--- src/rtl/timer_pkg.sv ---
// Shared types and defaults for the down_timer timing utility.
package timer_pkg;

  localparam int TIMER_W = 3;

  typedef enum logic {
    IDLE = 1'b0,
    RUN  = 1'b1
  } timer_state_t;

endpackage

--- src/rtl/down_count_core.sv ---
// WIDTH-bit count register with load, hold and decrement; load beats decrement.
// Registered output, one-cycle update latency; no flow control.
module down_count_core
  import timer_pkg::*;
#(
  parameter int WIDTH = TIMER_W
) (
  input  logic             clk,
  input  logic             rst,
  input  logic             ld_i,
  input  logic [WIDTH-1:0] ld_val_i,
  input  logic             dec_i,
  output logic [WIDTH-1:0] q_o,
  output logic             is_one_o
);

  logic [WIDTH-1:0] q_q;
  logic [WIDTH-1:0] q_d;

  always_comb begin
    q_d = q_q;
    if (ld_i) begin
      q_d = ld_val_i;
    end else if (dec_i) begin
      q_d = q_q - WIDTH'(1);
    end
  end

  always_ff @(posedge clk) begin
    if (rst) begin
      q_q <= '0;
    end else begin
      q_q <= q_d;
    end
  end

  assign q_o      = q_q;
  assign is_one_o = (q_q == WIDTH'(1));

endmodule

--- src/rtl/down_timer.sv ---
// Programmable down-counter with one-shot/periodic modes and a one-cycle done pulse.
// Load-to-Q latency 1 cycle; en is a count strobe, there is no backpressure.
module down_timer
  import timer_pkg::*;
#(
  parameter int WIDTH = TIMER_W
) (
  input  logic             clk,
  input  logic             rst,
  input  logic             load,
  input  logic [WIDTH-1:0] load_val,
  input  logic             en,
  input  logic             auto_reload,
  input  logic             abort,
  output logic [WIDTH-1:0] Q,
  output logic             busy,
  output logic             done
);

  timer_state_t     state_q, state_d;
  logic [WIDTH-1:0] reload_q, reload_d;
  logic             done_q, done_d;

  logic             core_ld;
  logic [WIDTH-1:0] core_val;
  logic             core_dec;
  logic             is_one;

  down_count_core #(
    .WIDTH (WIDTH)
  ) u_core (
    .clk      (clk),
    .rst      (rst),
    .ld_i     (core_ld),
    .ld_val_i (core_val),
    .dec_i    (core_dec),
    .q_o      (Q),
    .is_one_o (is_one)
  );

  // Priority: load > abort > decrement (rst handled in the registers).
  always_comb begin
    state_d  = state_q;
    reload_d = reload_q;
    done_d   = 1'b0;
    core_ld  = 1'b0;
    core_val = load_val;
    core_dec = 1'b0;

    if (load) begin
      reload_d = load_val;
      core_ld  = 1'b1;
      if (load_val != '0) begin
        state_d = RUN;
      end else begin
        state_d = IDLE;
        done_d  = 1'b1;
      end
    end else if (abort) begin
      state_d = IDLE;
    end else if (state_q == RUN && en) begin
      if (is_one) begin
        done_d = 1'b1;
        if (auto_reload) begin
          // Jump straight back to the reload value so 0 is never shown.
          core_ld  = 1'b1;
          core_val = reload_q;
        end else begin
          core_dec = 1'b1;
          state_d  = IDLE;
        end
      end else begin
        core_dec = 1'b1;
      end
    end
  end

  always_ff @(posedge clk) begin
    if (rst) begin
      state_q  <= IDLE;
      reload_q <= '0;
      done_q   <= 1'b0;
    end else begin
      state_q  <= state_d;
      reload_q <= reload_d;
      done_q   <= done_d;
    end
  end

  assign busy = (state_q == RUN);
  assign done = done_q;

endmodule

--- config.mk ---
export PLATFORM = ihp-sg13g2
export DESIGN_NAME = down_timer
export DESIGN_NICKNAME = d
export VERILOG_FILES = /design/src/rtl/timer_pkg.sv /design/src/rtl/down_count_core.sv /design/src/rtl/down_timer.sv
export SDC_FILE = /design/constraint.sdc
export NUM_CORES = 1
export LEC_CHECK = 0
export BUFFER_PORTS_ARGS = -buffer_cell sg13g2_buf_4
export CAP_MARGIN = 40
export CORE_AREA = 20 20 83 86
export DETAILED_ROUTE_END_ITERATION = 10
export DIE_AREA = 0 0 103 106
export GPL_TIMING_DRIVEN = 0
export PLACE_DENSITY = 0.48
export SLEW_MARGIN = 30
export SYNTH_ARGS = -nofsm -noshare
export SYNTH_HDL_FRONTEND = slang
export SYNTH_SLANG_ARGS = --single-unit
--- constraint.sdc ---
create_clock -name clk -period 1.81 [get_ports clk]
set_clock_uncertainty 0.15 [all_clocks]
set_input_delay 0.362 -clock clk [delete_from_list [all_inputs] [get_ports clk]]
set_output_delay 0.362 -clock clk [all_outputs]
set_load 0.005 [all_outputs]
Word-level counts from Yosys, hierarchy flattened
Cells that the tools add are included.
{ "op_classes": {"n_addsub": 1, "eq_ne": 2, "mux": 28, "n_reduce_logical": 6} }
{ "op_table": {"columns": ["cell", "n"], "rows": [
  ["1-bit two-way mux", 21],
  ["3-bit two-way mux", 7],
  ["3-bit nonzero test", 3],
  ["3-bit by 1-bit equality test with 1-bit output, second input constant", 1],
  ["3-bit by 2-bit != test with 1-bit output, second input constant", 1],
  ["3-bit AND reduction", 1],
  ["3-bit by 1-bit subtractor with 3-bit output, second input constant", 1],
  ["2-bit nonzero test", 1],
  ["1-bit logical AND", 1]
]} }
{ "totals": {"regBits": 8, "in_bits": 9, "out_inout_bits": 5, "elab_cells": 41} }

Depth between registers and ports, before layout
Gate-level depths: netlist of run 1.
{ "logic_depth": {"ltp_word": 7, "depth_mapped": 4, "ltp_nobuf": 4} }

Cells and area by module
From an unflattened synthesis of run 1, not the netlist that was laid out.
{ "unflattened": {"cells_unflattened": 56, "hier_area_um2": 894.5} }
{ "modules_own_cells": {"columns": ["mod", "instances", "cells_each", "area_per_inst_um2", "seq_area_each_um2"], "rows": [
  ["down_timer", 1, 34, 562.5, 244.9],
  ["down_count_core", 1, 22, 332.0, 147.0]
]} }

Worst setup path after synthesis of run 1
No wires, ideal clock.
{ "synth_timing": {"kind": "in2reg", "from": "in abort", "to": "reg u_core.q_q[0], in the netlist u_core.q_o[0]", "setup_time_ps": 123, "t_arrival_ps": 760, "required_time_ps": 1537, "path_slack_ps": 777, "stages": 4, "path_buffers": 0, "cell_sequence": "nand3b_1 -> or2_1 -> o21ai_1 -> a21oi_1"} }
{ "synth_via": {"elab_chain_len": 3, "word_cells_on_any_way": 8, "cone_classes": "7 x mux; 1 x reduce/logical"} }
{ "synth_lines": {"columns": ["element", "line", "source"], "rows": [
  ["start, declared", "down_timer.sv:14", "input logic abort,"],
  ["3-bit two-way mux / 1-bit two-way mux (equally long branches)", "down_timer.sv:59", "end else if (abort) begin"],
  ["3-bit two-way mux / 1-bit two-way mux (equally long branches)", "down_timer.sv:50", "if (load) begin"],
  ["3-bit two-way mux / 2-bit nonzero test (equally long branches)", null, null],
  ["end signal, assigned", "down_count_core.sv:33", "q_q <= q_d;"],
  ["end, declared", "down_count_core.sv:17", "logic [WIDTH-1:0] q_q;"]
]} }
Several ways; a longest one is shown, not always the timed one.
A chain may end at the register's enable or synchronous reset.

Worst setup path after layout of run 1
{ "layout_timing": {"from": "reg u_core.q_q[1], in the netlist u_core.q_o[1]", "to": "out Q[1]"} }
{ "layout_lines": {"columns": ["element", "line", "source"], "rows": [
  ["end, declared", "down_timer.sv:15", "output logic [WIDTH-1:0] Q,"]
]} }
No word-level cell between the ends.

==> results of run 1 <==
-- state kept, by name (all words and copies together) (netlist names) --
register and count:
reload_q 3, u_core.q_o 3, busy 1, done 1
-- cell type report --
type	count	area (um2)	share of cell area [%]
tie cells	8	58.1	5.35
plain buffers	1	7.26	0.669
repair buffers	15	203	18.7
inverters	2	10.9	1.00
flip-flops and latches	8	392	36.1
clock buffers	3	27.2	2.51
multi-input cells	41	386	35.6
-- cells by family after synthesis --
logic type	Yosys count	share of synthesized area [%]
and+or+nand+nor	27	31.2
AOI/OAI and AO/OA	14	16.9
DFF	8	48.8
buffers and inverters	3	2.26
other	1	0.903
-- stage by stage --
step | setup slack, ns | area, um2 | cells
6_report | 0.756 | 1090 | 78
5_1_grt | 0.709 | 1090 | 78
4_1_cts | 0.734 | 1090 | 78
3_5_place_dp | 0.609 | 1060 | 75
3_3_place_gp | 0.619 | 1040 | 73
2_1_floorplan | 0.777 | 855 | 60
-- worst min-delay path, delay by kind of cell, from the launching register on --
family,cells,cell delay [ns]
DFF,1,0.19
AOI/OAI and AO/OA,1,0.06
and+or+nand+nor,1,0.04
-- cell usage after synthesis --
master and count:
sg13g2_or2_1 3, sg13g2_inv_1 2, sg13g2_nand3b_1 2, sg13g2_nor3_1 3, sg13g2_nor2_1 1, sg13g2_or3_1 1, sg13g2_nor2b_1 2, sg13g2_nand2b_1 7
sg13g2_tiehi 1, sg13g2_dfrbpq_1 8, sg13g2_a21oi_1 9, sg13g2_nor4_1 3, sg13g2_nand2_1 5, sg13g2_a22oi_1 1, sg13g2_a21o_1 2, sg13g2_buf_1 1
sg13g2_o21ai_1 2
-- per-layer routing --
layer	wire length [um]	part of all wire [%]	GRT usage, %
Metal2	861	51	5.29
Metal3	819	49	4.41
Metal4	0	0	0
Metal5	0	0	0
-- worst paths after layout --
kind	to	slack, ns
max	Q[1]	0.76
max reg2reg	u_core.q_o[0]	0.86
min	reload_q[2]	0.17
min reg2reg	reload_q[2]	0.17
-- power breakdown --
| part | switching, mW | internal (mW) |
|---|---|---|
| sequential | 0.00517 | 0.248 |
| clock | 0.0397 | 0.0328 |
| combinational | 0.0182 | 0.0240 |
| total | 0.0631 | 0.305 |
==> summary.json, run 1 <==
{
  "run_status": {"value": "completed"},
  "std_cell_rows": {"value": 16},
  "area_growth_synth_to_finish": {"value": 35.0, "unit": "%"},
  "timing.final.crit_period": {"value": 1.05, "unit": "ns"},
  "worst-r2r-cell-count": {"value": 4},
  "maxSlewHeadroom": {"value": 93.8, "unit": "%"},
  "max_fo_critical_path": {"value": 7},
  "yosys_register_bits": {"value": 8},
  "core_region_area": {"value": 3770, "unit": "um2"},
  "syn_area": {"value": 804, "unit": "um2"},
  "maxCapViolations": {"value": 0},
  "setup_viol_count_final": {"value": 0},
  "cts_tree": {"value": "built"},
  "critical-path-slowest-cell": {"value": "sg13g2_dfrbpq_1"},
  "timing.hold.worst.class": {"value": "flop to flop"},
  "fin_total_pwr": {"value": 369, "unit": "uW"},
  "boundaryPins": {"value": 14},
  "clock.fmax": {"value": 949, "unit": "MHz"},
  "routed_wl": {"value": 1.68, "unit": "mm"},
  "detail-route-antenna-nets": {"value": 0},
  "post_synth_num_cell_types": {"value": 17},
  "ctsResizeCount": {"value": 0},
  "clock_latency_late_sink": {"value": 0.15, "unit": "ns"},
  "power.density": {"value": 340, "unit": "nW/um2"},
  "finalHoldViolCount": {"value": 0},
  "max-vdd-ir-drop": {"value": 1320, "unit": "uV"},
  "drc_errors": {"value": 0},
  "worstPathBufferInverterCount": {"value": 1},
  "rsz_0062_raised_after_global_routing": {"value": "false"},
  "die_w": {"value": 103, "unit": "um"},
  "layout.cells.most_common_list": {"value": "sg13g2_buf_4, sg13g2_a21oi_1, sg13g2_dfrbpq_1, sg13g2_tiehi, sg13g2_nand2b_1"},
  "dp.final_hpwl": {"value": 1.38, "unit": "mm"},
  "synthesis.yosys.warnings": {"value": 1},
  "clock-sinks": {"value": 8},
  "cts-hold-fix-buffers": {"value": 0},
  "timing_max_transition_violations_final": {"value": 0},
  "worst_hold_slack": {"value": 0.168, "unit": "ns"},
  "finalCoreUtilization": {"value": 28.7, "unit": "%"},
  "critPathCaptureType": {"value": "primary output"},
  "grt_overflow": {"value": 0},
  "critical_path_class": {"value": "flop to primary output"},
  "gr-usage-all-layers": {"value": 2.40, "unit": "%"},
  "p_leak": {"value": 171, "unit": "nW"},
  "final_layout_size_suffix_gt1_share": {"value": 20.5, "unit": "%"},
  "setup_tns": {"value": 0, "unit": "ns"},
  "vias": {"value": 410},
  "maximum_number_of_pins_on_one_net_before_global_route_repair": {"value": 9},
  "fanout_violations": {"value": 0},
  "route.detailed.wl_per_inst": {"value": 21.5, "unit": "um"},
  "netlist_instances": {"value": 53},
  "cts_root_buffer": {"value": "sg13g2_buf_2"},
  "cts_max_level": {"value": 1},
  "synth.avg_cell_area": {"value": 15.2, "unit": "um2"},
  "hold-path-cell-count": {"value": 2},
  "crit_path_start_kind": {"value": "flop"},
  "number_of_detailed_route_iterations_in_the_first_pass": {"value": 4},
  "yosysTopAreaCell": {"value": "sg13g2_dfrbpq_1"},
  "die-height": {"value": 106, "unit": "um"},
  "number_of_buffers_on_the_longest_clock_path": {"value": 2},
  "first_global_vias": {"value": 449},
  "clock_input_transition_at_the_sequential_cells_of_the_worst_setup_and_hold_paths": {"value": 0.05, "unit": "ns"},
  "worstPathRequired": {"value": 1.30, "unit": "ns"},
  "cp-startpoint": {"value": "u_core.q_o[1]"},
  "initial_cell_density_of_the_core": {"value": 21.3, "unit": "%"},
  "top_area_cells_in_the_synthesized_netlist": {"value": "sg13g2_dfrbpq_1, sg13g2_a21oi_1, sg13g2_nand2b_1"},
  "ys_seq_area_share": {"value": 48.8, "unit": "%"},
  "crit_family": {"value": "flip-flops"},
  "nNetsFinal": {"value": 89},
  "timing.rr.start": {"value": "busy"},
  "port-buffer-count": {"value": 13},
  "cts_buffers": {"value": 3},
  "fillCellCount": {"value": 268},
  "number_of_cells_on_the_critical_path": {"value": 1},
  "grt_first_pass_wirelength": {"value": 2.68, "unit": "mm"},
  "cpPeakStageDelay": {"value": 0.26, "unit": "ns"},
  "layout_worst_path_cycle_share": {"value": 58.2, "unit": "%"},
  "yosys.area.top_type_share": {"value": 48.8, "unit": "%"},
  "antenna_cells_inserted": {"value": 0},
  "route.detailed.vias_per_inst": {"value": 5.26},
  "finalWeightedCongestion": {"value": 0.491},
  "crit_chain": {"value": "buf_4"},
  "max_slew.worst_pin.slew": {"value": 0.156, "unit": "ns"},
  "drt-initial-drc-count": {"value": 19},
  "layout.cells.most_common": {"value": "sg13g2_buf_4"},
  "num_tap_cells": {"value": 0},
  "grt_antenna_before_repair": {"value": 0},
  "timing.critical_path.arrival": {"value": 0.54, "unit": "ns"},
  "postCtsSetupRepairBufs": {"value": 0},
  "die_area": {"value": 10900, "unit": "um2"},
  "hold_start": {"value": "reload_q[2]"}
}
Power figures use the tool's default switching activity.
==> run 2: changes to the inputs <==
Settings changed: ABC_AREA set to 1, PLACE_DENSITY 0.48 to 0.52.
Clock period 1.81 ns to 0.99 ns, I/O delays scaled along.
==> run 2 against run 1 <==
Effect of this change: the run now ends with negative setup slack unresolved; largest power group unchanged; sequential share of layout area shrank 6.2 points; area after synthesis grew 20%; register-to-register slack lost 0.96 ns; flip-flop and latch count is the same; die area is the same; critical endpoint is now u_core.q_o[1]; worst setup slack lost 0.85 ns; cell count grew 37%.
==> summary.json, run 2 <==
{
  "timing_max_transition_violations_final": {"value": 0},
  "hold_start": {"value": "load"},
  "number_of_buffers_on_the_longest_clock_path": {"value": 2},
  "fanout_violations": {"value": 0},
  "post-synth-top-count-cell": {"value": "sg13g2_nand2_1"},
  "yosys_register_bits": {"value": 8},
  "fillCellCount": {"value": 264},
  "syn_area": {"value": 963, "unit": "um2"},
  "post_synth_num_cell_types": {"value": 16},
  "critical-path-slowest-cell": {"value": "sg13g2_dfrbpq_2"},
  "clock-sinks": {"value": 8},
  "clock.fmax": {"value": 920, "unit": "MHz"},
  "max_slew.worst_pin.slew": {"value": 0.165, "unit": "ns"},
  "synthesis.yosys.warnings": {"value": 1},
  "die-height": {"value": 106, "unit": "um"},
  "drt-initial-drc-count": {"value": 25},
  "cp-startpoint": {"value": "u_core.q_o[1]"},
  "finalHoldViolCount": {"value": 0},
  "maximum_number_of_pins_on_one_net_before_global_route_repair": {"value": 9},
  "route.detailed.wl_per_inst": {"value": 17.4, "unit": "um"},
  "run_status": {"value": "finished with violations"},
  "area_growth_synth_to_finish": {"value": 37.3, "unit": "%"},
  "grt_first_pass_wirelength": {"value": 3.18, "unit": "mm"},
  "ys_seq_area_share": {"value": 40.7, "unit": "%"},
  "clock_latency_late_sink": {"value": 0.16, "unit": "ns"},
  "rsz_0062_raised_after_global_routing": {"value": "true"},
  "violations": {"value": "negative setup slack"},
  "antenna_cells_inserted": {"value": 0},
  "critPathCaptureType": {"value": "flop"},
  "cts_max_level": {"value": 1},
  "detail-route-antenna-nets": {"value": 0},
  "cts_tree": {"value": "built"},
  "boundaryPins": {"value": 14},
  "worstPathRequired": {"value": 0.89, "unit": "ns"},
  "netlist_instances": {"value": 76},
  "final_layout_size_suffix_gt1_share": {"value": 31.8, "unit": "%"},
  "dp.final_hpwl": {"value": 1.46, "unit": "mm"},
  "initial_cell_density_of_the_core": {"value": 25.5, "unit": "%"},
  "timing.rr.start": {"value": "u_core.q_o[1]"},
  "drc_errors": {"value": 0},
  "cts_buffers": {"value": 3},
  "cpPeakStageDelay": {"value": 0.20, "unit": "ns"},
  "critical_path_class": {"value": "flop to flop"},
  "first_global_vias": {"value": 537},
  "postLayoutSetupSlackWorst": {"value": -0.0968, "unit": "ns"},
  "max_fo_critical_path": {"value": 4},
  "design_area": {"value": 1320, "unit": "um2"},
  "p_leak": {"value": 158, "unit": "nW"},
  "timing.hold.worst.class": {"value": "input pin to flop"},
  "maxSlewHeadroom": {"value": 93.4, "unit": "%"},
  "maxCapViolations": {"value": 0},
  "top_area_cells_in_the_synthesized_netlist": {"value": "sg13g2_dfrbpq_1, sg13g2_nand2_1, sg13g2_nor2_1"},
  "yosysTopAreaCell": {"value": "sg13g2_dfrbpq_1"},
  "layout_worst_path_cycle_share": {"value": 110, "unit": "%"},
  "number_of_detailed_route_iterations_in_the_first_pass": {"value": 4},
  "gr-usage-all-layers": {"value": 2.80, "unit": "%"},
  "most_repeated_library_cell_on_the_critical_path": {"value": "sg13g2_nand2_1"},
  "dpl_cell_area": {"value": 1210, "unit": "um2"},
  "max-vdd-ir-drop": {"value": 3620, "unit": "uV"},
  "crit_path_start_kind": {"value": "flop"},
  "layout.cells.most_common": {"value": "sg13g2_nand2_1"},
  "setup_viol_count_final": {"value": 3},
  "timing.critical_path.arrival": {"value": 0.99, "unit": "ns"},
  "layout.cells.most_common_list": {"value": "sg13g2_nand2_1, sg13g2_buf_4, sg13g2_inv_1, sg13g2_nor2_1, sg13g2_tiehi"},
  "route.detailed.vias_per_inst": {"value": 4.70},
  "die_area": {"value": 10900, "unit": "um2"},
  "die_w": {"value": 103, "unit": "um"},
  "clock_input_transition_at_the_sequential_cells_of_the_worst_setup_and_hold_paths": {"value": 0.06, "unit": "ns"},
  "grt_overflow": {"value": 0},
  "power.density": {"value": 550, "unit": "nW/um2"},
  "finalWeightedCongestion": {"value": 0.496},
  "yosys.area.top_type_share": {"value": 40.7, "unit": "%"},
  "port-buffer-count": {"value": 13},
  "crit_chain": {"value": "inv_4, nand2_2, nor3_2, nand2_2, nand2_1, nand2_1, nand2_1, nand2_1, nor2_1, nor2b_1"},
  "routed_wl": {"value": 1.86, "unit": "mm"},
  "synth_top_flop_cell": {"value": "sg13g2_dfrbpq_1"},
  "post_synth_most_frequent_cells": {"value": "sg13g2_nand2_1, sg13g2_inv_1, sg13g2_nor2_1"},
  "synth.avg_cell_area": {"value": 12.7, "unit": "um2"},
  "worst_hold_slack": {"value": 0.0512, "unit": "ns"},
  "grt_antenna_before_repair": {"value": 0},
  "cts_root_buffer": {"value": "sg13g2_buf_2"},
  "timing.final.crit_period": {"value": 1.09, "unit": "ns"},
  "core_region_area": {"value": 3770, "unit": "um2"},
  "vias": {"value": 503},
  "nNetsFinal": {"value": 117},
  "num_tap_cells": {"value": 0},
  "std_cell_rows": {"value": 16}
}
[run 2: path summary, 6_finish.rpt]
check | to | slack, ns | depth (start not counted)
hold reg to reg | reload_q[0] | 0.15 | 2
hold / removal | reload_q[2] | 0.05 | 2
setup reg to reg | u_core.q_o[1] | -0.1 | 10
setup / recovery | u_core.q_o[1] | -0.1 | 10
[run 2: logic make-up (layout without fill, tap and decap cells)]
| family | Yosys count | after routing | share of synthesized area (%) |
|---|---|---|---|
| xor gates and xnor gates | 2 | 2 | 3.01 |
| other | 1 | 8 | 0.753 |
| AOI/OAI and AO/OA | 9 | 9 | 8.47 |
| and+or+nand+nor | 43 | 43 | 37.9 |
| buffers and inverters | 13 | 37 | 9.23 |
| DFF | 8 | 8 | 40.7 |
[run 2: layout make-up]
cell class | instances | area (um2) | share of cell area [%]
Multi-Input combinational cell | 54 | 483 | 36.5
Sequential cell | 8 | 396 | 29.9
Timing Repair Buffer | 20 | 263 | 19.9
Inverter | 13 | 88.9 | 6.72
Tie cell | 8 | 58.1 | 4.39
Clock buffer | 4 | 34.5 | 2.61
[run 2: timing repair]
action                                  in CTS  in global routing
hold buffers                                 0                  2
resized for setup                            1                  4
hold endpoints to repair                     0                  1
setup buffers                                4                  1
pin swaps                                    2                  0
endpoints found under the setup margin       3                  5
[run 2: worst max-delay path: cells and delay by family (launching register included)]
| family | cells | cell delay [ns] |
|---|---|---|
| AND/OR/NAND/NOR | 9 | 0.60 |
| flip-flops | 1 | 0.20 |
| buffers and inverters | 1 | 0.03 |
[run 2: metal layers]
layer	track usage [%]	part of all wire, %	wire length, um
Metal2	7.22	54	1010
Metal3	4.41	44	810
Metal4	0	2.1	39
Metal5	0	0	0
[run 2: where the power goes]
| group | switching, mW | internal [mW] |
|---|---|---|
| Sequential | 0.00798 | 0.458 |
| Clock | 0.0790 | 0.0714 |
| Combinational | 0.0531 | 0.0573 |
| Total | 0.140 | 0.587 |
[run 2: per-stage QoR]
step / setup slack [ns] / power [mW] / setup TNS [ns] / instances / utilization, %
floorplan: -0.0302 / 0.524 / -0.0702 / 83 / -
global placement: -0.158 / 0.570 / -0.413 / 96 / 32.0
detailed placement: -0.300 / 0.572 / -0.889 / 97 / 32.2
CTS: -0.104 / 0.733 / -0.287 / 105 / 33.9
global route: -0.197 / 0.771 / -0.532 / 107 / 35.0
finish: -0.0968 / 0.727 / -0.249 / 107 / 35.0
